Note: the PDK is modified. The flow below ran on ASAP7 with modified .lib files, in which the cells' delays, pin capacitances and power were randomly rescaled. The results are therefore not those of the original ASAP7. The other PDK files (.lef, .gds, wire RC) are unchanged.

File: config.mk
export PLATFORM = asap7
export DESIGN_NAME = booth_mul_iter
export DESIGN_NICKNAME = d
export VERILOG_FILES = /design/src/rtl/booth_mul_iter.sv
export SDC_FILE = /design/constraint.sdc
export NUM_CORES = 1
export LEC_CHECK = 0
export ABC_AREA = 1
export BUFFER_PORTS_ARGS = -buffer_cell BUFx2_ASAP7_75t_R
export CELL_PAD_IN_SITES_DETAIL_PLACEMENT = 1
export CELL_PAD_IN_SITES_GLOBAL_PLACEMENT = 1
export CORE_ASPECT_RATIO = 1.75
export CORE_MARGIN = 2
export CORE_UTILIZATION = 44
export CORNER = WC
export DETAILED_ROUTE_END_ITERATION = 8
export HOLD_SLACK_MARGIN = 15.0
export MAX_ROUTING_LAYER = M5
export PLACE_DENSITY = 0.87
export SLEW_MARGIN = 20
export SYNTH_ARGS = -nofsm -noshare
export SYNTH_HDL_FRONTEND = slang
export SYNTH_SLANG_ARGS = --single-unit
export WC_NLDM_LIB_FILES = /design/modified/asap7sc7p5t_AO_RVT_SS_nldm_211120.lib /design/modified/asap7sc7p5t_INVBUF_RVT_SS_nldm_220122.lib /design/modified/asap7sc7p5t_OA_RVT_SS_nldm_211120.lib /design/modified/asap7sc7p5t_SIMPLE_RVT_SS_nldm_211120.lib /design/modified/asap7sc7p5t_SEQ_RVT_SS_nldm_220123.lib
File: constraint.sdc
# times in ps, capacitances in fF
create_clock -name clk -period 772 [get_ports clk]
set_clock_uncertainty 5 [all_clocks]
set_input_delay 115.8 -clock clk [delete_from_list [all_inputs] [get_ports clk]]
set_output_delay 115.8 -clock clk [all_outputs]
set_load 2 [all_outputs]
File: src/rtl/booth_mul_iter.sv
// Iterative radix-4 Booth multiplier: one Booth digit per clock into a 2*WIDTH accumulator.
// Define BOOTH_MUL_EARLY_EXIT_EN to finish as soon as the remaining multiplier digits are all zero.
module booth_mul_iter #(
  parameter int WIDTH = 32
) (
  input  logic               clk,
  input  logic               reset,
  input  logic               in_valid,
  output logic               in_ready,
  input  logic               in_signed,
  input  logic [WIDTH-1:0]   in_a,
  input  logic [WIDTH-1:0]   in_b,
  input  logic               cancel,
  output logic               out_valid,
  input  logic               out_ready,
  output logic [2*WIDTH-1:0] out_prod,
  output logic               busy
);

  localparam int N     = (WIDTH + 2) / 2;
  localparam int CNT_W = (N > 1) ? $clog2(N) : 1;
  localparam int PW    = 2 * WIDTH;
  localparam int YW    = WIDTH + 3;
  localparam logic [CNT_W-1:0] LAST = CNT_W'(N - 1);

  typedef enum logic [1:0] {
    IDLE = 2'd0,
    CALC = 2'd1,
    DONE = 2'd2
  } state_t;

  typedef struct packed {
    logic nz;
    logic two;
    logic neg;
  } digit_t;

  state_t               state_q, state_d;
  logic [CNT_W-1:0]     cnt_q, cnt_d;
  logic signed [PW-1:0] x_q, x_d;
  logic signed [PW-1:0] acc_q, acc_d;
  logic signed [PW-1:0] prod_q, prod_d;
  logic [YW-1:0]        y_q, y_d;
  logic                 ext;
  digit_t               dig;
  logic signed [PW-1:0] acc_sum;
  logic                 exit_now;

  function automatic digit_t booth_decode(input logic [2:0] win);
    digit_t d;
    d.nz  = (win != 3'b000) && (win != 3'b111);
    d.two = (win == 3'b011) || (win == 3'b100);
    d.neg = win[2] && d.nz;
    return d;
  endfunction

  // Returns the magnitude term, already inverted for negative digits; the +1 comes in as carry.
  function automatic logic signed [PW-1:0] booth_addend(input digit_t d,
                                                        input logic signed [PW-1:0] x);
    logic signed [PW-1:0] mag;
    mag = d.two ? (x <<< 1) : x;
    if (!d.nz) begin
      mag = '0;
    end
    return d.neg ? ~mag : mag;
  endfunction

  // x_q and y_q shift by one digit per step, so the live window is always y_q[2:0].
  assign ext     = in_signed & in_b[WIDTH-1];
  assign dig     = booth_decode(y_q[2:0]);
  assign acc_sum = acc_q + booth_addend(dig, x_q) + {{(PW-1){1'b0}}, dig.neg};

`ifdef BOOTH_MUL_EARLY_EXIT_EN
  // y_q is shifted with sign fill, so y_q[WIDTH+1:0] uniform means every remaining digit is zero.
  assign exit_now = (&y_q[WIDTH+1:0]) | ~(|y_q[WIDTH+1:0]);
`else
  assign exit_now = 1'b0;
`endif

  always_comb begin
    state_d = state_q;
    cnt_d   = cnt_q;
    x_d     = x_q;
    y_d     = y_q;
    acc_d   = acc_q;
    prod_d  = prod_q;
    if (cancel) begin
      state_d = IDLE;
    end else begin
      case (state_q)
        IDLE: begin
          if (in_valid) begin
            x_d     = {{WIDTH{in_signed & in_a[WIDTH-1]}}, in_a};
            y_d     = {ext, ext, in_b, 1'b0};
            acc_d   = '0;
            cnt_d   = '0;
            state_d = CALC;
          end
        end
        CALC: begin
          if (exit_now) begin
            prod_d  = acc_q;
            state_d = DONE;
          end else begin
            acc_d = acc_sum;
            x_d   = x_q <<< 2;
            y_d   = {y_q[YW-1], y_q[YW-1], y_q[YW-1:2]};
            cnt_d = cnt_q + CNT_W'(1);
            if (cnt_q == LAST) begin
              prod_d  = acc_sum;
              state_d = DONE;
            end
          end
        end
        DONE: begin
          if (out_ready) begin
            state_d = IDLE;
          end
        end
        default: state_d = IDLE;
      endcase
    end
  end

  always_ff @(posedge clk) begin
    if (reset) begin
      state_q <= IDLE;
      cnt_q   <= '0;
      acc_q   <= '0;
      prod_q  <= '0;
    end else begin
      state_q <= state_d;
      cnt_q   <= cnt_d;
      acc_q   <= acc_d;
      prod_q  <= prod_d;
    end
  end

  // Operand shift registers are pure data and are always reloaded on accept.
  always_ff @(posedge clk) begin
    x_q <= x_d;
    y_q <= y_d;
  end

  assign in_ready  = (state_q == IDLE);
  assign busy      = (state_q != IDLE);
  assign out_valid = (state_q == DONE);
  assign out_prod  = prod_q;

endmodule

File: asap7_excerpts/config.mk
# Excerpt of asap7/config.mk
# A value set with ?= is a default, which the design's own settings replace.
export DONT_USE_CELLS          = *x1p*_ASAP7* *xp*_ASAP7*
export DONT_USE_CELLS          += SDF* ICG*
export PLACE_DENSITY ?= 0.60
export MIN_ROUTING_LAYER       ?= M2
export MIN_CLK_ROUTING_LAYER   ?= M4
export MAX_ROUTING_LAYER       ?= M7
File: asap7_excerpts/tech.lef
# Excerpt of asap7/lef/asap7_tech_1x_201209.lef
LAYER M2
  TYPE ROUTING ;
  DIRECTION HORIZONTAL ;
  WIDTH 0.018 ;
  PITCH 0.045 0.036 ;
END M2
LAYER M3
  TYPE ROUTING ;
  DIRECTION VERTICAL ;
  PITCH 0.036 ;
  WIDTH 0.018 ;
END M3
LAYER M4
  TYPE ROUTING ;
  DIRECTION HORIZONTAL ;
  PITCH 0.048 ;
  WIDTH 0.024 ;
END M4
LAYER M5
  TYPE ROUTING ;
  DIRECTION VERTICAL ;
  PITCH 0.048 ;
  WIDTH 0.024 ;
END M5
LAYER M6
  TYPE ROUTING ;
  DIRECTION HORIZONTAL ;
  PITCH 0.064 ;
  WIDTH 0.032 ;
END M6
LAYER M7
  TYPE ROUTING ;
  DIRECTION VERTICAL ;
  PITCH 0.064 ;
  WIDTH 0.032 ;
  TYPE ROUTING ;
  DIRECTION VERTICAL ;
END M7
# Excerpt of asap7/lef/asap7sc7p5t_28_R_1x_220121a.lef
SITE asap7sc7p5t
  CLASS CORE ;
  SIZE 0.054 BY 0.270 ;
END asap7sc7p5t
File: asap7_excerpts/setRC.tcl
# Excerpt of asap7/setRC.tcl
# Resistance in kohm and capacitance in fF, per um of wire. Final timing uses extracted values instead.
set_layer_rc -layer M2 -resistance 4.62311E-02 -capacitance 1.84542E-01
set_layer_rc -layer M3 -resistance 3.63251E-02 -capacitance 1.53955E-01
set_layer_rc -layer M4 -resistance 2.03083E-02 -capacitance 1.89434E-01
set_layer_rc -layer M5 -resistance 1.93005E-02 -capacitance 1.71593E-01
set_layer_rc -layer M6 -resistance 1.18619E-02 -capacitance 1.76146E-01
set_layer_rc -layer M7 -resistance 1.25311E-02 -capacitance 1.47030E-01
set_wire_rc -signal -resistance 3.23151E-02 -capacitance 1.73323E-01
set_wire_rc -clock -resistance 5.13971E-02 -capacitance 1.44549E-01
File: asap7_excerpts/modified/cells.lib
/* modified .lib: these are not the original PDK's values */
/* Excerpt of the modified library that the flow read. Cells: for some kinds of gate, the type with
   the most instances after synthesis of run 1. It also covers part of the worst setup path after
   layout of run 1. Delay tables are given for some arcs of that path, cut to the rows and columns
   near its slews and loads. Of an arc's conditions, only those that set its delay on the path are
   kept. The other tables are samples, cut to their first index points. Units and nominal
   conditions, the same in each file, are given once. Everything else is left out. */
/* /design/modified/asap7sc7p5t_AO_RVT_SS_nldm_211120.lib (modified) */
library (asap7sc7p5t_AO_RVT_SS_nldm_211120) {
  delay_model : table_lookup;
  capacitive_load_unit (1,ff);
  leakage_power_unit : "1pW";
  time_unit : "1ps";
  voltage_unit : "1V";
  input_threshold_pct_fall : 50;
  input_threshold_pct_rise : 50;
  nom_voltage : 0.63;
  output_threshold_pct_fall : 50;
  output_threshold_pct_rise : 50;
  slew_lower_threshold_pct_fall : 10;
  slew_lower_threshold_pct_rise : 10;
  slew_upper_threshold_pct_fall : 90;
  slew_upper_threshold_pct_rise : 90;
  lu_table_template (delay_template_7x7_x1) {
    variable_1 : input_net_transition;
    variable_2 : total_output_net_capacitance;
  }
  cell (AOI21x1_ASAP7_75t_R) {
    area : 0.11664;
    leakage_power () {
      value : 2713.15;
    }
    pin (Y) {
      direction : output;
      function : "(!A1 * !B) + (!A2 * !B)";
      timing () {
        related_pin : "A1";
        timing_sense : negative_unate;
        timing_type : combinational;
        cell_rise (delay_template_7x7_x1) {
          index_1 ("5, 10, 20");
          index_2 ("0.36, 0.72");
          values ( \
            "15.8987, 19.1436", \
            "17.4681, 20.7365", \
            "20.4381, 23.8661" \
          );
        }
      }
    }
    pin (A1) {
      direction : input;
      capacitance : 0.977977;
      rise_capacitance : 0.969769;
      fall_capacitance : 0.977977;
    }
    pin (A2) {
      direction : input;
      capacitance : 0.841084;
      rise_capacitance : 0.841084;
      fall_capacitance : 0.838948;
    }
    pin (B) {
      direction : input;
      capacitance : 1.01303;
      rise_capacitance : 1.01303;
      fall_capacitance : 1.01103;
    }
  }
}
/* /design/modified/asap7sc7p5t_INVBUF_RVT_SS_nldm_220122.lib (modified) */
library (asap7sc7p5t_INVBUF_RVT_SS_nldm_211120) {
  lu_table_template (delay_template_7x7_x1) {
    variable_1 : input_net_transition;
    variable_2 : total_output_net_capacitance;
  }
  cell (BUFx12f_ASAP7_75t_R) {
    area : 0.26244;
    pin (Y) {
      direction : output;
      function : "A";
      timing () {
        related_pin : "A";
        timing_sense : positive_unate;
        timing_type : combinational;
        cell_rise (delay_template_7x7_x1) {
          index_1 ("20, 40, 80");
          index_2 ("5.76, 11.52, 23.04");
          values ( \
            "20.9021, 23.9935, 29.4921", \
            "26.0305, 29.1504, 34.6145", \
            "33.2693, 36.4821, 42.1057" \
          );
        }
      }
    }
    pin (A) {
      direction : input;
      capacitance : 2.28458;
      rise_capacitance : 2.28458;
      fall_capacitance : 2.28356;
    }
  }
  cell (BUFx2_ASAP7_75t_R) {
    area : 0.0729;
    leakage_power () {
      value : 2131.07;
    }
    pin (Y) {
      direction : output;
      function : "A";
    }
    pin (A) {
      direction : input;
      capacitance : 0.531825;
      rise_capacitance : 0.531825;
      fall_capacitance : 0.531694;
    }
  }
  cell (INVx1_ASAP7_75t_R) {
    area : 0.04374;
    leakage_power () {
      value : 537.44;
    }
    pin (Y) {
      direction : output;
      function : "!A";
    }
    pin (A) {
      direction : input;
      capacitance : 0.538252;
      rise_capacitance : 0.538252;
      fall_capacitance : 0.537644;
    }
  }
  cell (INVx2_ASAP7_75t_R) {
    area : 0.05832;
    pin (Y) {
      direction : output;
      function : "!A";
      timing () {
        related_pin : "A";
        timing_sense : negative_unate;
        timing_type : combinational;
        cell_fall (delay_template_7x7_x1) {
          index_1 ("20, 40, 80, 160");
          index_2 ("1.44, 2.88, 5.76, 11.52, 23.04");
          values ( \
            "10.5153, 13.9406, 19.7633, 31.318, 54.4541", \
            "14.1825, 18.9511, 26.1534, 37.7892, 60.9674", \
            "19.1453, 25.9216, 35.9444, 50.4989, 73.7987", \
            "25.764, 35.099, 49.1901, 69.8431, 99.0904" \
          );
        }
      }
    }
    pin (A) {
      direction : input;
      capacitance : 1.0317;
      rise_capacitance : 1.0317;
      fall_capacitance : 1.03011;
    }
  }
}
/* /design/modified/asap7sc7p5t_OA_RVT_SS_nldm_211120.lib (modified) */
library (asap7sc7p5t_OA_RVT_SS_nldm_211120) {
  lu_table_template (delay_template_7x7_x1) {
    variable_1 : input_net_transition;
    variable_2 : total_output_net_capacitance;
  }
  power_lut_template (power_template_7x7_x1) {
    variable_1 : input_transition_time;
    variable_2 : total_output_net_capacitance;
  }
  cell (OAI21x1_ASAP7_75t_R) {
    area : 0.11664;
    leakage_power () {
      value : 1603.74;
    }
    pin (Y) {
      direction : output;
      function : "(!A1 * !A2) + (!B)";
      timing () {
        related_pin : "B";
        timing_sense : negative_unate;
        timing_type : combinational;
        when : "(!A1 * A2)";
        cell_fall (delay_template_7x7_x1) {
          index_1 ("5, 10, 20");
          index_2 ("0.72, 1.44, 2.88");
          values ( \
            "10.5021, 13.5218, 19.4744", \
            "11.9195, 14.9632, 20.8745", \
            "14.9805, 18.052, 23.9217" \
          );
        }
      }
      internal_power () {
        related_pin : "B";
        when : "(!A1 * A2)";
        rise_power (power_template_7x7_x1) {
          index_1 ("5, 10");
          index_2 ("0.72, 1.44");
          values ( \
            "0.309772, 0.313648", \
            "0.304266, 0.308134" \
          );
        }
      }
    }
    pin (A1) {
      direction : input;
      capacitance : 1.31615;
      rise_capacitance : 1.31615;
      fall_capacitance : 1.30365;
    }
    pin (A2) {
      direction : input;
      capacitance : 1.11919;
      rise_capacitance : 1.11919;
      fall_capacitance : 1.1168;
    }
    pin (B) {
      direction : input;
      capacitance : 1.49448;
      rise_capacitance : 1.4933;
      fall_capacitance : 1.49448;
    }
  }
}
/* /design/modified/asap7sc7p5t_SIMPLE_RVT_SS_nldm_211120.lib (modified) */
library (asap7sc7p5t_SIMPLE_RVT_SS_nldm_211120) {
  lu_table_template (delay_template_7x7_x1) {
    variable_1 : input_net_transition;
    variable_2 : total_output_net_capacitance;
  }
  power_lut_template (power_template_7x7_x1) {
    variable_1 : input_transition_time;
    variable_2 : total_output_net_capacitance;
  }
  cell (AND2x2_ASAP7_75t_R) {
    area : 0.08748;
    leakage_power () {
      value : 2168.12;
    }
    pin (Y) {
      direction : output;
      function : "(A * B)";
      timing () {
        related_pin : "A";
        timing_sense : positive_unate;
        timing_type : combinational;
        cell_rise (delay_template_7x7_x1) {
          index_1 ("5, 10, 20");
          index_2 ("1.44, 2.88");
          values ( \
            "36.8311, 44.2161", \
            "38.6871, 46.0685", \
            "42.0967, 49.4551" \
          );
        }
      }
    }
    pin (A) {
      direction : input;
      capacitance : 0.50567;
      rise_capacitance : 0.50567;
      fall_capacitance : 0.493984;
    }
    pin (B) {
      direction : input;
      capacitance : 0.554138;
      rise_capacitance : 0.553573;
      fall_capacitance : 0.554138;
    }
  }
  cell (FAx1_ASAP7_75t_R) {
    area : 0.20412;
    leakage_power () {
      value : 3563.85;
    }
    pin (CON) {
      direction : output;
      function : "(!A * !B) + (!A * !CI) + (!B * !CI)";
      timing () {
        related_pin : "A";
        timing_sense : negative_unate;
        timing_type : combinational;
        cell_rise (delay_template_7x7_x1) {
          index_1 ("5, 10, 20");
          index_2 ("0.72, 1.44, 2.88");
          values ( \
            "31.346, 41.3739, 61.2613", \
            "33.1771, 43.2356, 63.1706", \
            "36.4113, 46.5057, 66.4219" \
          );
        }
      }
    }
    pin (SN) {
      direction : output;
      function : "(A * B * !CI) + (A * !B * CI) + (!A * B * CI) + (!A * !B * !CI)";
    }
    pin (A) {
      direction : input;
      capacitance : 2.21947;
      rise_capacitance : 2.21947;
      fall_capacitance : 2.21512;
    }
    pin (B) {
      direction : input;
      capacitance : 2.4285;
      rise_capacitance : 2.42715;
      fall_capacitance : 2.4285;
    }
    pin (CI) {
      direction : input;
      capacitance : 1.84285;
      rise_capacitance : 1.83678;
      fall_capacitance : 1.84285;
    }
  }
  cell (NAND2x1_ASAP7_75t_R) {
    area : 0.08748;
    leakage_power () {
      value : 1570.65;
    }
    pin (Y) {
      direction : output;
      function : "(!A) + (!B)";
      internal_power () {
        related_pin : "B";
        rise_power (power_template_7x7_x1) {
          index_1 ("5, 10");
          index_2 ("0.72, 1.44, 2.88");
          values ( \
            "0.159479, 0.164467, 0.168096", \
            "0.152929, 0.159175, 0.163501" \
          );
        }
      }
    }
    pin (A) {
      direction : input;
      capacitance : 0.906401;
      rise_capacitance : 0.906401;
      fall_capacitance : 0.874572;
    }
    pin (B) {
      direction : input;
      capacitance : 0.905955;
      rise_capacitance : 0.905865;
      fall_capacitance : 0.905955;
    }
  }
  cell (NAND2x2_ASAP7_75t_R) {
    area : 0.1458;
    pin (Y) {
      direction : output;
      function : "(!A) + (!B)";
      timing () {
        related_pin : "B";
        timing_sense : negative_unate;
        timing_type : combinational;
        cell_rise (delay_template_7x7_x1) {
          index_1 ("20, 40, 80");
          index_2 ("1.44, 2.88, 5.76");
          values ( \
            "18.2376, 23.1709, 33.0586", \
            "23.9669, 30.4648, 40.6693", \
            "31.9607, 40.6868, 54.4317" \
          );
        }
      }
    }
    pin (A) {
      direction : input;
      capacitance : 1.7554;
      rise_capacitance : 1.7554;
      fall_capacitance : 1.69572;
    }
    pin (B) {
      direction : input;
      capacitance : 1.87273;
      rise_capacitance : 1.87273;
      fall_capacitance : 1.87047;
    }
  }
  cell (NOR2x1_ASAP7_75t_R) {
    area : 0.08748;
    leakage_power () {
      value : 1109.07;
    }
    pin (Y) {
      direction : output;
      function : "(!A * !B)";
      timing () {
        related_pin : "A";
        timing_sense : negative_unate;
        timing_type : combinational;
        cell_fall (delay_template_7x7_x1) {
          index_1 ("20, 40");
          index_2 ("1.44, 2.88, 5.76, 11.52");
          values ( \
            "20.9068, 27.971, 41.9297, 69.6365", \
            "28.0615, 35.6006, 49.3661, 77.1111" \
          );
        }
      }
    }
    pin (A) {
      direction : input;
      capacitance : 0.977813;
      rise_capacitance : 0.949616;
      fall_capacitance : 0.977813;
    }
    pin (B) {
      direction : input;
      capacitance : 0.99388;
      rise_capacitance : 0.99388;
      fall_capacitance : 0.992088;
    }
  }
  cell (OR2x2_ASAP7_75t_R) {
    area : 0.08748;
    leakage_power () {
      value : 2418.57;
    }
    pin (Y) {
      direction : output;
      function : "(A) + (B)";
      timing () {
        related_pin : "A";
        timing_sense : positive_unate;
        timing_type : combinational;
        cell_rise (delay_template_7x7_x1) {
          index_1 ("5, 10, 20");
          index_2 ("1.44, 2.88");
          values ( \
            "32.8658, 39.551", \
            "35.2383, 41.9172", \
            "39.7337, 46.3953" \
          );
        }
      }
    }
    pin (A) {
      direction : input;
      capacitance : 0.444652;
      rise_capacitance : 0.436764;
      fall_capacitance : 0.444652;
    }
    pin (B) {
      direction : input;
      capacitance : 0.457612;
      rise_capacitance : 0.457612;
      fall_capacitance : 0.456666;
    }
  }
  cell (XOR2x2_ASAP7_75t_R) {
    area : 0.16038;
    leakage_power () {
      value : 3686.51;
    }
    pin (Y) {
      direction : output;
      function : "(A * !B) + (!A * B)";
      timing () {
        related_pin : "A";
        timing_sense : negative_unate;
        timing_type : combinational;
        when : "B";
        cell_rise (delay_template_7x7_x1) {
          index_1 ("10, 20, 40");
          index_2 ("1.44, 2.88");
          values ( \
            "43.7768, 49.0635", \
            "46.7359, 52.0707", \
            "52.198, 57.5261" \
          );
        }
      }
    }
    pin (A) {
      direction : input;
      capacitance : 0.999761;
      rise_capacitance : 0.924538;
      fall_capacitance : 0.999761;
    }
    pin (B) {
      direction : input;
      capacitance : 1.06336;
      rise_capacitance : 1.06336;
      fall_capacitance : 1.05392;
    }
  }
}
/* /design/modified/asap7sc7p5t_SEQ_RVT_SS_nldm_220123.lib (modified) */
library (asap7sc7p5t_SEQ_RVT_SS_nldm_220123) {
  lu_table_template (delay_template_7x7) {
    variable_1 : input_net_transition;
    variable_2 : total_output_net_capacitance;
  }
  power_lut_template (passive_power_template_7x1) {
    variable_1 : input_transition_time;
  }
  cell (DFFHQNx1_ASAP7_75t_R) {
    area : 0.2916;
    leakage_power () {
      value : 4974.22;
    }
    pin (QN) {
      direction : output;
      function : "IQN";
      timing () {
        related_pin : "CLK";
        timing_sense : non_unate;
        timing_type : rising_edge;
        cell_fall (delay_template_7x7) {
          index_1 ("20, 40, 80");
          index_2 ("0.72, 1.44");
          values ( \
            "78.8375, 87.6396", \
            "86.079, 94.8769", \
            "97.3567, 106.145" \
          );
        }
      }
    }
    pin (CLK) {
      direction : input;
      capacitance : 0.486835;
      rise_capacitance : 0.486758;
      fall_capacitance : 0.486835;
      internal_power () {
        when : "(!D * !QN)";
        fall_power (passive_power_template_7x1) {
          index_1 ("5, 10");
          values ( \
            "0.708544, 0.705242" \
          );
        }
      }
    }
    pin (D) {
      direction : input;
      capacitance : 0.571951;
      rise_capacitance : 0.571951;
      fall_capacitance : 0.565336;
    }
    ff (IQN,IQNN) {
      clocked_on : "CLK";
      next_state : "!D";
    }
  }
}
Results with the modified .lib:
Word-level counts from Yosys, hierarchy flattened:

Cells that the tools add are included.

* $add $sub $neg: 3
* bitwise gates (word level): 5
* muxes and demuxes: 15
* reduce and logical (&&, ||, !) cells: 12
* equal/unequal tests: 9

Operators by type and width (number)
* 2-to-1 mux 64 bit: 5
* one-hot mux 64 bit (2 select lines): 2
* one-hot mux 35 bit (2 select lines): 1
* adder 64 x 1 -> 64 bit: 1
* adder 64 bit: 1
* inverter 64 bit: 1
* 2-to-1 mux 35 bit: 1
* one-hot mux 5 bit (2 select lines): 1
* AND reduction 3 bit: 3
* 2-to-1 mux 2 bit: 3
* one-hot mux 2 bit (3 select lines): 1
* adder 5 x 1 -> 5 bit, second input constant: 1
* == test 5 bit, second input constant: 1
* 2-to-1 mux 5 bit: 1
* != test 2 bit, second input constant: 2
* AND reduction 4 bit: 1
* nonzero test 2 bit: 2
* == test 3 x 2 -> 1 bit, second input constant: 1
* == test 3 bit, second input constant: 1
* != test 3 bit, second input constant: 1
* nonzero test 3 bit: 1
* AND 1 bit: 2
* == test 2 x 1 -> 1 bit, second input constant: 1
* == test 2 bit, second input constant: 1
* 6 further kinds: 8

* output and inout port bits: 67
* register bits after elaboration: 234
* input bits: 70
* word-level logic and storage cells: 51

Depth between registers and ports, before layout:

Gate-level depths: netlist of run 1.

* word-level depth: 9
* mapped depth: 24
* mapped depth without buffers: 21

Least setup slack after synthesis of run 1:

OpenSTA, ideal clock, no wires.

* path kind: reg2reg
* start: reg y_q[2]
* end: reg prod_q[56] (netlist: out_prod[56])
* slack: -23.2 ps
* path buffers: 3
* data required time: 738.5 ps
* setup time: 28.5 ps
* arrival time: 761.6 ps
* stages on the path, launching flop included: 21
* period minus slack after synthesis: 795.2 ps
* path through: DFFHQNx1 -> INVx2 -> OAI21x1 -> BUFx2 -> INVx1 -> BUFx2 -> BUFx2 -> OAI21x1 -> NAND2x1 -> FAx1 -> INVx1 -> NAND2x1 -> OAI21x1 -> NAND2x1 -> AOI21x1 -> OAI21x1 -> NOR2x1 -> NOR2x1 -> XOR2x2 -> OAI21x1 -> INVx2

* cells in the longest elaborated chain, start to end: 8
* elaborated cells on any way between the ends: 13
* those cells by class: add/sub: 2; eq/ne: 3; mux: 3; bitwise: 1; reduce/logical: 4

Ends and longest elaborated chain
* from (decl): RTL line 43 `logic [YW-1:0] y_q, y_d;`
* from (signal assigned): RTL line 142 `y_q <= y_d;`
* == test 3 x 2 -> 1 bit / == test 3 bit (equally long branches): RTL line 52 `d.two = (win == 3'b011) || (win == 3'b100);`
* logical OR 1 bit: RTL line 52
* 2-to-1 mux 64 bit: RTL line 61 `mag = d.two ? (x <<< 1) : x;`
* 2-to-1 mux 64 bit: RTL line 62 `if (!d.nz) begin`
* inverter 64 bit: RTL line 65 `return d.neg ? ~mag : mag;`
* 2-to-1 mux 64 bit: RTL line 65
* adder 64 bit: RTL line 71 `assign acc_sum = acc_q + booth_addend(dig, x_q) + {{(PW-1){1'b0}}, dig.neg};`
* adder 64 x 1 -> 64 bit (*): RTL line 71
* to (signal assigned): RTL line 135 `prod_q <= prod_d;`
* to (decl): RTL line 42 `logic signed [PW-1:0] prod_q, prod_d;`

Mark *: on every way between the ends. The rest lies on a longest branch, timed or not.
A chain may end at the register's enable or synchronous reset.

Final worst setup path of run 1:

* start: reg y_q[0]
* end: reg prod_q[61] (netlist: out_prod[61])

The elaborated chain is that of the path after synthesis.

Use of the excerpt's cells after synthesis of run 1:

Instances and area
* OAI21x1: number 673, area of all instances 78.499 um^2
* INVx1: number 651, area of all instances 28.475 um^2
* NAND2x1: number 369, area of all instances 32.280 um^2
* DFFHQNx1: number 234, area of all instances 68.234 um^2
* AOI21x1: number 209, area of all instances 24.378 um^2
* NOR2x1: number 204, area of all instances 17.846 um^2
* BUFx2: number 109, area of all instances 7.946 um^2
* XOR2x2: number 75, area of all instances 12.028 um^2
* NAND2x2: number 35, area of all instances 5.103 um^2
* AND2x2: number 27, area of all instances 2.362 um^2
* INVx2: number 12, area of all instances 0.700 um^2
* OR2x2: number 7, area of all instances 0.612 um^2
* BUFx12f: number 1, area of all instances 0.262 um^2
* FAx1: number 1, area of all instances 0.204 um^2
* other types (19): number 479, area of all instances 57.314 um^2
* total: number 3086, area of all instances 336.244 um^2

Worst setup path after layout of run 1, arc by arc:

With extracted wires. A load is pins plus wire; the timer also models wire resistance, so a delay can differ from the table's value at that load.

* path kind: reg2reg
* launch clock arrival: 101.4 ps

Arcs
* DFFHQNx1: pins CLK to QN, edges rise to fall, input wire delay 0.0 ps, slew at the input 26.1 ps, fanout 1, output load 1.24 fF, arc delay 87.2 ps
* BUFx3: pins A to Y, edges fall to fall, input wire delay 0.2 ps, slew at the input 39.4 ps, fanout 4, output load 6.38 fF, arc delay 36.8 ps
* BUFx6f: pins A to Y, edges fall to fall, input wire delay 0.8 ps, slew at the input 23.5 ps, fanout 1, output load 2.09 fF, arc delay 22.9 ps
* NAND2x2: pins A to Y, edges fall to rise, input wire delay 0.3 ps, slew at the input 8.7 ps, fanout 1, output load 1.84 fF, arc delay 18.0 ps
* NAND2x2: pins A to Y, edges rise to fall, input wire delay 0.1 ps, slew at the input 23.5 ps, fanout 2, output load 2.85 fF, arc delay 19.1 ps
* NAND2x2: pins B to Y, edges fall to rise, input wire delay 0.3 ps, slew at the input 20.0 ps, fanout 2, output load 5.45 fF, arc delay 31.7 ps
* BUFx12f: pins A to Y, edges rise to rise, input wire delay 0.5 ps, slew at the input 54.1 ps, fanout 8, output load 20.14 fF, arc delay 34.0 ps
* BUFx12f: pins A to Y, edges rise to rise, input wire delay 5.7 ps, slew at the input 32.4 ps, fanout 5, output load 9.85 fF, arc delay 25.6 ps
* OAI21x1: pins B to Y, edges rise to fall, input wire delay 2.1 ps, slew at the input 17.4 ps, fanout 1, output load 2.62 fF, arc delay 21.9 ps
* BUFx6f: pins A to Y, edges fall to fall, input wire delay 0.5 ps, slew at the input 36.4 ps, fanout 4, output load 9.86 fF, arc delay 31.7 ps
* OAI21x1: pins A2 to Y, edges fall to rise, input wire delay 2.5 ps, slew at the input 22.7 ps, fanout 1, output load 1.71 fF, arc delay 23.7 ps
* INVx2: pins A to Y, edges rise to fall, input wire delay 0.4 ps, slew at the input 34.7 ps, fanout 2, output load 2.75 fF, arc delay 16.9 ps
* [4 not listed]
* NOR2x2: pins B to Y, edges rise to fall, input wire delay 2.1 ps, slew at the input 52.9 ps, fanout 2, output load 2.76 fF, arc delay 28.1 ps
* NAND2x1: pins A to Y, edges fall to rise, input wire delay 0.4 ps, slew at the input 27.7 ps, fanout 1, output load 1.29 fF, arc delay 27.7 ps
* NOR2x1: pins A to Y, edges rise to fall, input wire delay 0.1 ps, slew at the input 32.0 ps, fanout 2, output load 3.37 fF, arc delay 34.6 ps
* BUFx3: pins A to Y, edges fall to fall, input wire delay 0.7 ps, slew at the input 44.2 ps, fanout 2, output load 2.69 fF, arc delay 32.3 ps
* OAI21x1: pins A1 to Y, edges fall to rise, input wire delay 0.5 ps, slew at the input 14.0 ps, fanout 1, output load 2.84 fF, arc delay 28.7 ps
* INVx2: pins A to Y, edges rise to fall, input wire delay 0.6 ps, slew at the input 47.7 ps, fanout 3, output load 5.92 fF, arc delay 27.5 ps
* OAI21x1: pins A2 to Y, edges fall to rise, input wire delay 1.9 ps, slew at the input 34.2 ps, fanout 3, output load 3.18 fF, arc delay 35.0 ps
* BUFx2: pins A to Y, edges rise to rise, input wire delay 0.6 ps, slew at the input 60.4 ps, fanout 1, output load 1.10 fF, arc delay 32.1 ps
* NAND2x1: pins A to Y, edges rise to fall, input wire delay 0.1 ps, slew at the input 12.6 ps, fanout 1, output load 1.26 fF, arc delay 15.6 ps
* XOR2x2: pins A to Y, edges fall to rise, input wire delay 0.2 ps, slew at the input 30.4 ps, fanout 1, output load 1.24 fF, arc delay 48.8 ps
* OAI21x1: pins A2 to Y, edges rise to fall, input wire delay 0.1 ps, slew at the input 16.4 ps, fanout 1, output load 0.68 fF, arc delay 12.7 ps
* INVx1: pins A to Y, edges fall to rise, input wire delay 0.1 ps, slew at the input 28.9 ps, fanout 1, output load 0.61 fF, arc delay 13.8 ps

* arrival time: 942.8 ps
* data required time: 842.9 ps
* slack: -99.9 ps

Results with the modified .lib:
==> metrics.txt, run 1 <==
Rel. slew slack=8.87%; diodes inserted=0; GP Congestion=0.761; M4 GRT Util=2.80%; root buffer cell=BUFx8; vias=35600; hold crit path type=input pin to register; CP Capture Type=register; Top Usage Layer GRT=M3; status=complete, but fails checks; flops & latches, synth=234; Worst Max-Slew Pin Slew=292 ps; min setup slack post-route=-99.9 ps; DR iter-0 viols=588; Final Hold Slack=51.7 ps; Max FO, Critical Path=8; Final nets=4075; Syn-to-layout area delta=33.0%; Residual DRC=0; Wirelength per Cell=3.91 um; worst hold path stage count=2; worst vdd ir=2.26 mV; max-slew violations=0; final total power=2.27 mW; Bufs on Longest Clock Path=3; Core Rows=134; Num Clock Sinks=234; hpwl dp=9.64 mm; fin crit share=113%; Syn. warnings=1; aggregate routed wire length=16.7 mm; setup violators final=110; async set-reset flop share out of synthesis=0%; fin crit period=872 ps; Clock H-tree levels=1; number of global-route vias before repair=31900; M2 Use GR=26.2%; DIE AREA=1010 um^2; GR M3 Demand/Resource=39.9%; Layout Utilization=59.3%; share of cells above drive strength 1=41.8%; Synth Cell Area=336 um^2; Via density=8.32; distinct cell type count after synthesis=33; Static Leak=6740 nW; most common cell in the netlist=OAI21x1; post-cts hold buffer count=0; Pre-antenna DRT Iters=4; Synth top area share=23.3%; Worst Reg2Reg Path Length in Cells=27; Total Routing Usage GR=21.7%; Mapped Nets=3157; Synth Flop Type=DFFHQNx1; Seq/Total Area, Yosys=20.3%; CP startpoint kind=register; largest net degree at the start of global routing=104; Antenna Nets Post-Route=0; Avg Synthesized Cell Area=0.109 um^2; Clk Latency, worst-skew pair=102 ps; area leader, netlist=OAI21x1; Cells after Synth=3086; num ports=137; Final Hold Fails=0; CTS buffer count=15; Setup WS pre-CTS=-56.9 ps; number of max-cap violations=0; Setup CP Type=register to register; unrepaired setup endpoints after global routing=yes; CTS tree=done; Die Wd=24.9 um; die height=40.6 um; Reg2Reg Setup Slack=-100 ps; GRT overflow=0; first-pass GRT wire length=20.5 mm; Worst Path Required=843 ps; Synth top cells by count=OAI21x1, INVx1, NAND2x1, DFFHQNx1, AOI21x1; IO buf count=136; failing checks=setup timing; CTS clk-pin slew, worst paths=26 ps; core area=754 um^2; Area contributors post-synth=OAI21x1, DFFHQNx1, NAND2x1; Fmax=1.15 GHz; worst path arrival time=943 ps; Starting Density=44.6%; Cell Pwr Density=5090 nW/um^2
==> cell type report <==
cell class	count	area, um^2
well taps	268	7.81
multi-input cells	2056	240
fillers	5644	307
clock buffers	18	4.68
repair buffers	1034	94.3
clock inverters	7	0.933
inverters	663	31.1
flip-flops and latches	234	68.2
==> state kept, by name, indices dropped and copies added (netlist names) <==
name      flops
acc_q        64
out_prod     64
x_q          64
y_q          35
cnt_q         5
state_q       2
==> where the power goes <==
| part | total (mW) | leakage, nW | switching, mW | internal, mW |
|---|---|---|---|---|
| Clock | 0.302 | 122 | 0.124 | 0.178 |
| Combinational | 1.46 | 5590 | 0.735 | 0.714 |
| Sequential | 0.517 | 1030 | 0.0186 | 0.497 |
==> repair_timing <==
item | CTS | global route
endpoints found under the hold margin | 0 | 0
pin swaps | 309 | 307
endpoints found under the setup margin | 99 | 106
resized for setup | 257 | 189
setup buffers | 137 | 114
gates cloned | 3 | 2
==> final timing paths <==
kind | from | endpoint
max | y_q[0]$_SDFFCE_PN0P_ | out_prod[61]$_SDFFE_PP0P_
min | in_a[1] | x_q[1]$_SDFFCE_PP0P_
max reg2reg | y_q[0]$_SDFFCE_PN0P_ | out_prod[61]$_SDFFE_PP0P_
min reg2reg | y_q[10]$_DFFE_PP_ | y_q[10]$_DFFE_PP_
==> per-layer routing <==
layer,part of all wire [%],wire (um),up-vias
M2,25,4120,19700
M4,8.6,1430,925
M1,-,-,11700
M3,55,9280,3311
M5,11,1900,0
M6,0,0,0
M7,0,0,-
==> stage by stage <==
stage / instances / TNS [ps] / area [um^2]
after floorplan: 3086 / -149 / 338
after global placement: 4007 / -1013 / 401
after detailed placement: 4007 / -3206 / 401
after CTS: 4172 / -307 / 430
after global routing: 4280 / -7962 / 447
final: 4280 / -7461 / 447
==> cell usage in the layout (no fill, tap or decap), types with 119 or more instances in the layout <==
cell type,instances
NOR3x1,119
BUFx2,612
DFFHQNx1,234
BUFx6f,156
NAND2x1,275
BUFx3,237
NAND2x2,129
AOI21x1,209
OAI21x1,673
NOR2x1,137
INVx2,123
INVx1,532
==> logic make-up (layout without fill, tap and decap cells) <==
kind of cell	Yosys count	after routing	synth area share, %
flip-flops	234	234	20.3
buffers and inverters	796	1722	11.9
XOR/XNOR	79	79	3.77
AO/OA/AOI/OAI	1177	1177	39.5
AND/OR/NAND/NOR	799	799	24.5
adder cells (fa/ha/maj)	1	1	0.0607
==> critical path: stages (launching register included) <==
cell      delay (ps)
DFFHQNx1          87
BUFx3             37
BUFx6f            23
NAND2x2           18
NAND2x2           19
NAND2x2           32
BUFx12f           34
BUFx12f           26
OAI21x1           22
BUFx6f            32
OAI21x1           24
INVx2             17
OAI21x1           27
NAND2x2           24
BUFx3             29
NAND2x2           32
NOR2x2            28
NAND2x1           28
NOR2x1            35
BUFx3             32
OAI21x1           29
INVx2             27
OAI21x1           35
BUFx2             32
NAND2x1           16
XOR2x2            49
OAI21x1           13
INVx1             14
(Power assumes the default switching activity.)
==> inputs of run 2 (changes only) <==
--- a/config.mk
+++ b/config.mk
@@ -6,17 +6,16 @@
 export NUM_CORES = 1
 export LEC_CHECK = 0
 export ABC_AREA = 1
-export BUFFER_PORTS_ARGS = -buffer_cell BUFx2_ASAP7_75t_R
 export CELL_PAD_IN_SITES_DETAIL_PLACEMENT = 1
 export CELL_PAD_IN_SITES_GLOBAL_PLACEMENT = 1
 export CORE_ASPECT_RATIO = 1.75
 export CORE_MARGIN = 2
-export CORE_UTILIZATION = 44
+export CORE_UTILIZATION = 46
 export CORNER = WC
 export DETAILED_ROUTE_END_ITERATION = 8
+export DONT_BUFFER_PORTS = 1
 export HOLD_SLACK_MARGIN = 15.0
-export MAX_ROUTING_LAYER = M5
-export PLACE_DENSITY = 0.87
+export PLACE_DENSITY = 0.89
 export SLEW_MARGIN = 20
 export SYNTH_ARGS = -nofsm -noshare
 export SYNTH_HDL_FRONTEND = slang
Results with the modified .lib:
==> run 2 against run 1 <==
The run still ends with setup timing unresolved. Cell area is 0.32% lower. Register-to-register slack worse by 22 ps. Fmax decreased by 2.4%. Worst setup slack got worse by 22 ps. Sequential power about the same. Core utilization up 2.6 points. Die area down 3.8%. Routed wire length is 7.7% higher. Sequential share of layout area is essentially flat. Sequential cell count unchanged. Final cell count down 2.2%. Largest cell class unchanged.
==> metrics.txt, run 2 (synthesized netlist as in run 1, its figures left out) <==
status=complete, but fails checks; failing checks=setup timing; Critical-path top delay cell=DFFHQNx1; worst vdd ir=2.69 mV (+19%); final total power=2.33 mW (+2.6%); crit path cell chain=BUFx3, OAI21x1, NAND2x2, BUFx6f, BUFx24, OAI21x1, NOR3x1, OAI21x1, NAND2x2, BUFx6f, NAND2x2, NOR2x2, BUFx2, BUFx2, AOI21x1, OAI21x1, INVx2, OAI21x1, NOR3x1, OAI21x1, AOI21x1; Syn-to-layout area delta=32.6%; first-pass GRT wire length=21.7 mm (+5.4%); num ports=137 (unchanged); Final Hold Fails=0 (unchanged); Clock H-tree levels=1 (unchanged); max-slew violations=0 (unchanged); Fmax=1.12 GHz (-2.4%); hold crit path type=input pin to register; fin crit share=116% (+2.8 points); vias=36300 (+1.9%); DR iter-0 viols=684 (+16%); number of max-cap violations=0 (unchanged); part of the power in the clock network=13.1% (-0.2 points); Worst Max-Slew Pin Slew=282 ps (-9.63 ps); leading cell type in the layout, fill and taps excluded=OAI21x1; Starting Density=46.7% (+2.1 points); Cell Pwr Density=5240 nW/um^2 (+2.9%); Reg2Reg Setup Slack=-122 ps (-22 ps); GP Congestion=0.637 (-16%); Worst Path Required=829 ps (-14 ps); Setup WS pre-CTS=-60.4 ps (-3.51 ps); min setup slack post-route=-122 ps (-21.7 ps); Internal Power=1.42 mW (+2.0%); Final Hold Slack=36.9 ps (-14.8 ps); unrepaired setup endpoints after global routing=yes; Num Clock Sinks=234 (unchanged); cell mode on critical path=OAI21x1; CTS buffer count=15 (unchanged); CP Capture Type=register; GRT overflow=0 (unchanged); number of global-route vias before repair=32500 (+2.0%); largest net degree at the start of global routing=104 (unchanged); hpwl dp=9.76 mm (+1.3%); aggregate routed wire length=18.0 mm (+7.7%); CTS clk-pin slew, worst paths=24 ps (-2 ps); Pre-antenna DRT Iters=4 (unchanged); Fin Setup TNS=-9957 ps (-2497 ps); IO buf count=0 (-100%); worst path arrival time=950 ps (+8 ps); Via density=8.67 (+4.2%); Core Rows=131 (-2.2%); Comb power frac=64.7% (+0.7 points); share of cells above drive strength 1=41.3% (-0.53 points); Switching Share=39.0% (+0.39 points); P_sw=0.911 mW (+3.6%); Static Leak=6750 nW (+0.19%); CP startpoint kind=register; CP max stage delay=105 ps (+18 ps); fin crit period=894 ps (+21.7 ps); Final nets=3988 (-2.1%); root buffer cell=BUFx8; diodes inserted=0 (unchanged); Antenna Nets Post-Route=0 (unchanged); Rel. slew slack=11.9% (+3.0 points); Total Routing Usage GR=18.7% (-2.9 points); setup violators final=113 (+2.7%); Clk Latency, worst-skew pair=113 ps (+11 ps); most frequent cells in the layout=OAI21x1, INVx1, BUFx2; Max FO, Critical Path=6 (-2); Wirelength per Cell=4.30 um (+10%); CTS tree=done; Bufs on Longest Clock Path=3 (unchanged); DIE AREA=972 um^2 (-3.8%); Residual DRC=0 (unchanged); Setup CP Type=register to register; die height=39.8 um (-2.0%); sequential share of power=22.2% (-0.5 points); core area=720 um^2 (-4.5%); Die Wd=24.4 um (-1.8%)
run 2: per-layer routing:
metal  track usage, %  up-vias  wire (um)
M7               1.68        -         14
M6              0.134        4          3
M5               15.1       10       2790
M4               3.80     1286       1750
M3               42.9     3929       9340
M2               27.9    19600       4110
M1                  -    11500          -
run 2: cell type report:
| type | count | area, um^2 |
|---|---|---|
| tap | 262 | 7.64 |
| timing repair buffer | 947 | 91.2 |
| clock buffer | 19 | 4.75 |
| multi-input combinational | 2056 | 242 |
| inverter | 663 | 31.1 |
| sequential | 234 | 68.2 |
| clock inverter | 6 | 1.25 |
| fill | 5460 | 274 |
run 2: stage by stage:
stage | std cells | area (um^2) | util, %
6_report | 4187 | 446 | 61.9
3_5_place_dp | 3863 | 389 | 54.1
3_3_place_gp | 3863 | 389 | 54.1
2_1_floorplan | 3086 | 338 | -
5_1_grt | 4187 | 446 | 61.9
4_1_cts | 4053 | 423 | 58.7
run 2: critical path, delay by kind of cell (launching register included):
| family | cells | cell delay (ps) |
|---|---|---|
| buffers and inverters | 7 | 220 |
| AND/OR/NAND/NOR | 6 | 196 |
| flip-flops | 1 | 105 |
| AO/OA/AOI/OAI | 8 | 304 |
run 2: path summary, 6_finish.rpt:
check / depth (start not counted) / start / to
max: 21 / y_q[1]$_DFFE_PP_ / acc_q[58]$_SDFFE_PP0P_
min: 1 / in_a[1] / x_q[1]$_SDFFCE_PP0P_
max reg2reg: 21 / y_q[1]$_DFFE_PP_ / acc_q[58]$_SDFFE_PP0P_
min reg2reg: 1 / y_q[13]$_DFFE_PP_ / y_q[13]$_DFFE_PP_
run 2: power by group through the flow:
stage,Clock (mW),Combinational [mW],Sequential (mW)
floorplan,0,0.721,0.526
global placement,0,1.09,0.527
detailed placement,0,1.12,0.528
CTS,0.299,1.30,0.515
global route,0.309,1.52,0.518
finish,0.307,1.51,0.518
run 2: timing repair:
action / CTS / global route
setup buffers: 159 / 141
pin swaps: 254 / 342
resized for setup: 288 / 232
setup endpoints to repair: 100 / 113
gates cloned: 5 / 1
hold buffers: 3 / 1
hold endpoints to repair: 2 / 2
==> inputs of run 3 (changes only) <==
--- a/config.mk
+++ b/config.mk
@@ -16,6 +16,7 @@
 export DONT_BUFFER_PORTS = 1
 export HOLD_SLACK_MARGIN = 15.0
 export PLACE_DENSITY = 0.89
+export RECOVER_POWER = 100
 export SLEW_MARGIN = 20
 export SYNTH_ARGS = -nofsm -noshare
 export SYNTH_HDL_FRONTEND = slang
Results with the modified .lib:
==> run 3 against run 2 <==
The flow finishes with violations (slew limit, setup timing). Via count shrank 0.50%. Register-to-register slack got worse by 3 ps. Critical path depth increased by 1. Combinational power about the same. Cell area about the same. Clock power about the same. Count of clock-buffer cells in the layout stayed put. Sequential cell count is the same. Sequential power is essentially flat. Critical path type unchanged. Critical endpoint is now acc_q[62]$_SDFFE_PP0P_.
==> metrics.txt, run 3 (synthesized netlist as in run 1, its figures left out) <==
status=complete, but fails checks; failing checks=slew limit, setup timing; Syn-to-layout area delta=32.5% (about the same); CP top delay family=simple AND/OR/NAND/NOR gates; Clock H-tree levels=1 (unchanged); CTS buffer count=15 (unchanged); leading cell type in the layout, fill and taps excluded=OAI21x1; Antenna Nets Post-Route=0 (unchanged); setup violators final=116 (+2.7%); Pre-antenna DRT Iters=4 (unchanged); Die Wd=24.4 um (unchanged); num ports=137 (unchanged); Rel. slew slack=-62.8% (-75 points); CP startpoint kind=register; Final Cell Area=445 um^2 (about the same); Num Clock Sinks=234 (unchanged); Core Rows=131 (unchanged); Worst Max-Slew Pin Slew=521 ps (+239 ps); first-pass GRT wire length=21.7 mm (unchanged); Bufs on Longest Clock Path=3 (unchanged); aggregate routed wire length=18.0 mm (about the same); fin crit period=897 ps (+3.46 ps); CTS clk-pin slew, worst paths=24 ps (about the same); hold crit path type=input pin to register; GRT overflow=0 (unchanged); Via density=8.63 (-0.50%); CP Capture Type=register; root buffer cell=BUFx8; core area=720 um^2 (unchanged); DP Area=389 um^2 (unchanged); Critical-path top delay cell=DFFHQNx1; share of cells above drive strength 1=41.3% (about the same); Worst Path Required=829 ps (about the same); Total Routing Usage GR=18.7% (unchanged); Wirelength per Cell=4.30 um (about the same); IO buf count=0 (unchanged); largest net degree at the start of global routing=104 (unchanged); GP Congestion=0.637 (unchanged); Clk Latency, worst-skew pair=112 ps (about the same); cell mode on critical path=OAI21x1; min setup slack post-route=-125 ps (-3.46 ps); Setup WS pre-CTS=-60.4 ps (unchanged); WP buf/inv=7 (unchanged); Static Leak=6740 nW (-0.21%); fin crit share=116% (+0.45 points); unrepaired setup endpoints after global routing=yes; fill cell count=5465 (+0.092%); most frequent cells in the layout=OAI21x1, INVx1, BUFx2; DR iter-0 viols=710 (+3.8%); Starting Density=46.7% (unchanged); Final Hold Fails=0 (unchanged); final total power=2.33 mW (about the same); die height=39.8 um (unchanged); worst vdd ir=2.69 mV (+0.19%); max-slew violations=78 (+78); Final nets=3988 (unchanged); Setup CP Type=register to register; Layout Utilization=61.9% (about the same); CP max stage delay=104 ps (about the same); number of global-route vias before repair=32500 (unchanged); number of max-cap violations=0 (unchanged); CTS tree=done; hpwl dp=9.76 mm (unchanged); worst path arrival time=954 ps (+4 ps); Max FO, Critical Path=12 (+6); diodes inserted=0 (unchanged); Fmax=1.11 GHz (-0.39%); vias=36100 (-0.50%); DIE AREA=972 um^2 (unchanged); Cell Pwr Density=5240 nW/um^2 (about the same); Residual DRC=0 (unchanged); crit path cell chain=BUFx3, OAI21x1, BUFx6f, BUFx10, BUFx12f, AOI21x1, NOR3x1, NOR2x1, XOR2x2, BUFx6f, NAND2x2, INVx2, NAND2x2, NOR2x2, NAND2x1, INVx1, AND2x2, OAI21x1, NAND2x1, NOR2x1, OAI21x1, AOI21x1
==> run 3: cell count changes in the layout (fill, tap and decap cells not counted) <==
cell / before / now
BUFx5: 5 / 3
INVx1: 526 / 527
BUFx3: 313 / 312
INVx4: 3 / 2
BUFx2: 455 / 459
BUFx16f: 16 / 15
==> run 3: worst paths after layout <==
path	from	end	slack [ps]	cells after the start
worst min register to register	y_q[13]$_DFFE_PP_	y_q[13]$_DFFE_PP_	85	1
worst max register to register	y_q[1]$_DFFE_PP_	acc_q[62]$_SDFFE_PP0P_	-125	22
worst min-delay path	in_a[1]	x_q[1]$_SDFFCE_PP0P_	35	1
worst max-delay path	y_q[1]$_DFFE_PP_	acc_q[62]$_SDFFE_PP0P_	-125	22
==> run 3: routing by layer <==
layer  track usage, %  up-vias  wire [um]
M7               1.68        -         17
M3               42.9     3923       9330
M5               15.1       13       2810
M6              0.134        6          6
M2               27.9    19400       4130
M4               3.80     1284       1730
M1                  -    11500          -
==> run 3: timing repair <==
item,in CTS,in global routing
pin swaps,254,342
hold endpoints to repair,2,2
hold buffers,3,1
setup buffers,159,141
resized for setup,288,232
endpoints found under the setup margin,100,113
gates cloned,5,1
==> run 3: through the flow <==
stage | hold WS, ps | cells | TNS [ps]
final | 35.0 | 4187 | -10164
after global routing | 33.6 | 4187 | -10223
after CTS | 15.1 | 4053 | -1089
after detailed placement | 84.1 | 3863 | -3403
after global placement | 82.8 | 3863 | -381
after floorplan | 80.6 | 3086 | -149
==> run 3: power by group <==
part           leakage [nW]  switching (mW)  internal [mW]
clock network           122           0.127          0.179
registers              1030          0.0196          0.497
logic                  5590           0.763          0.740
total                  6740           0.910           1.42
==> run 3: final cells by class <==
type / count / area (um^2) / area share [%]
sequential: 234 / 68.2 / 15.3
multi-input combinational: 2056 / 242 / 54.2
timing repair buffer: 947 / 90.9 / 20.4
tap: 262 / 7.64 / 1.72
inverter: 663 / 31.1 / 6.98
clock inverter: 6 / 1.25 / 0.282
clock buffer: 19 / 4.75 / 1.07
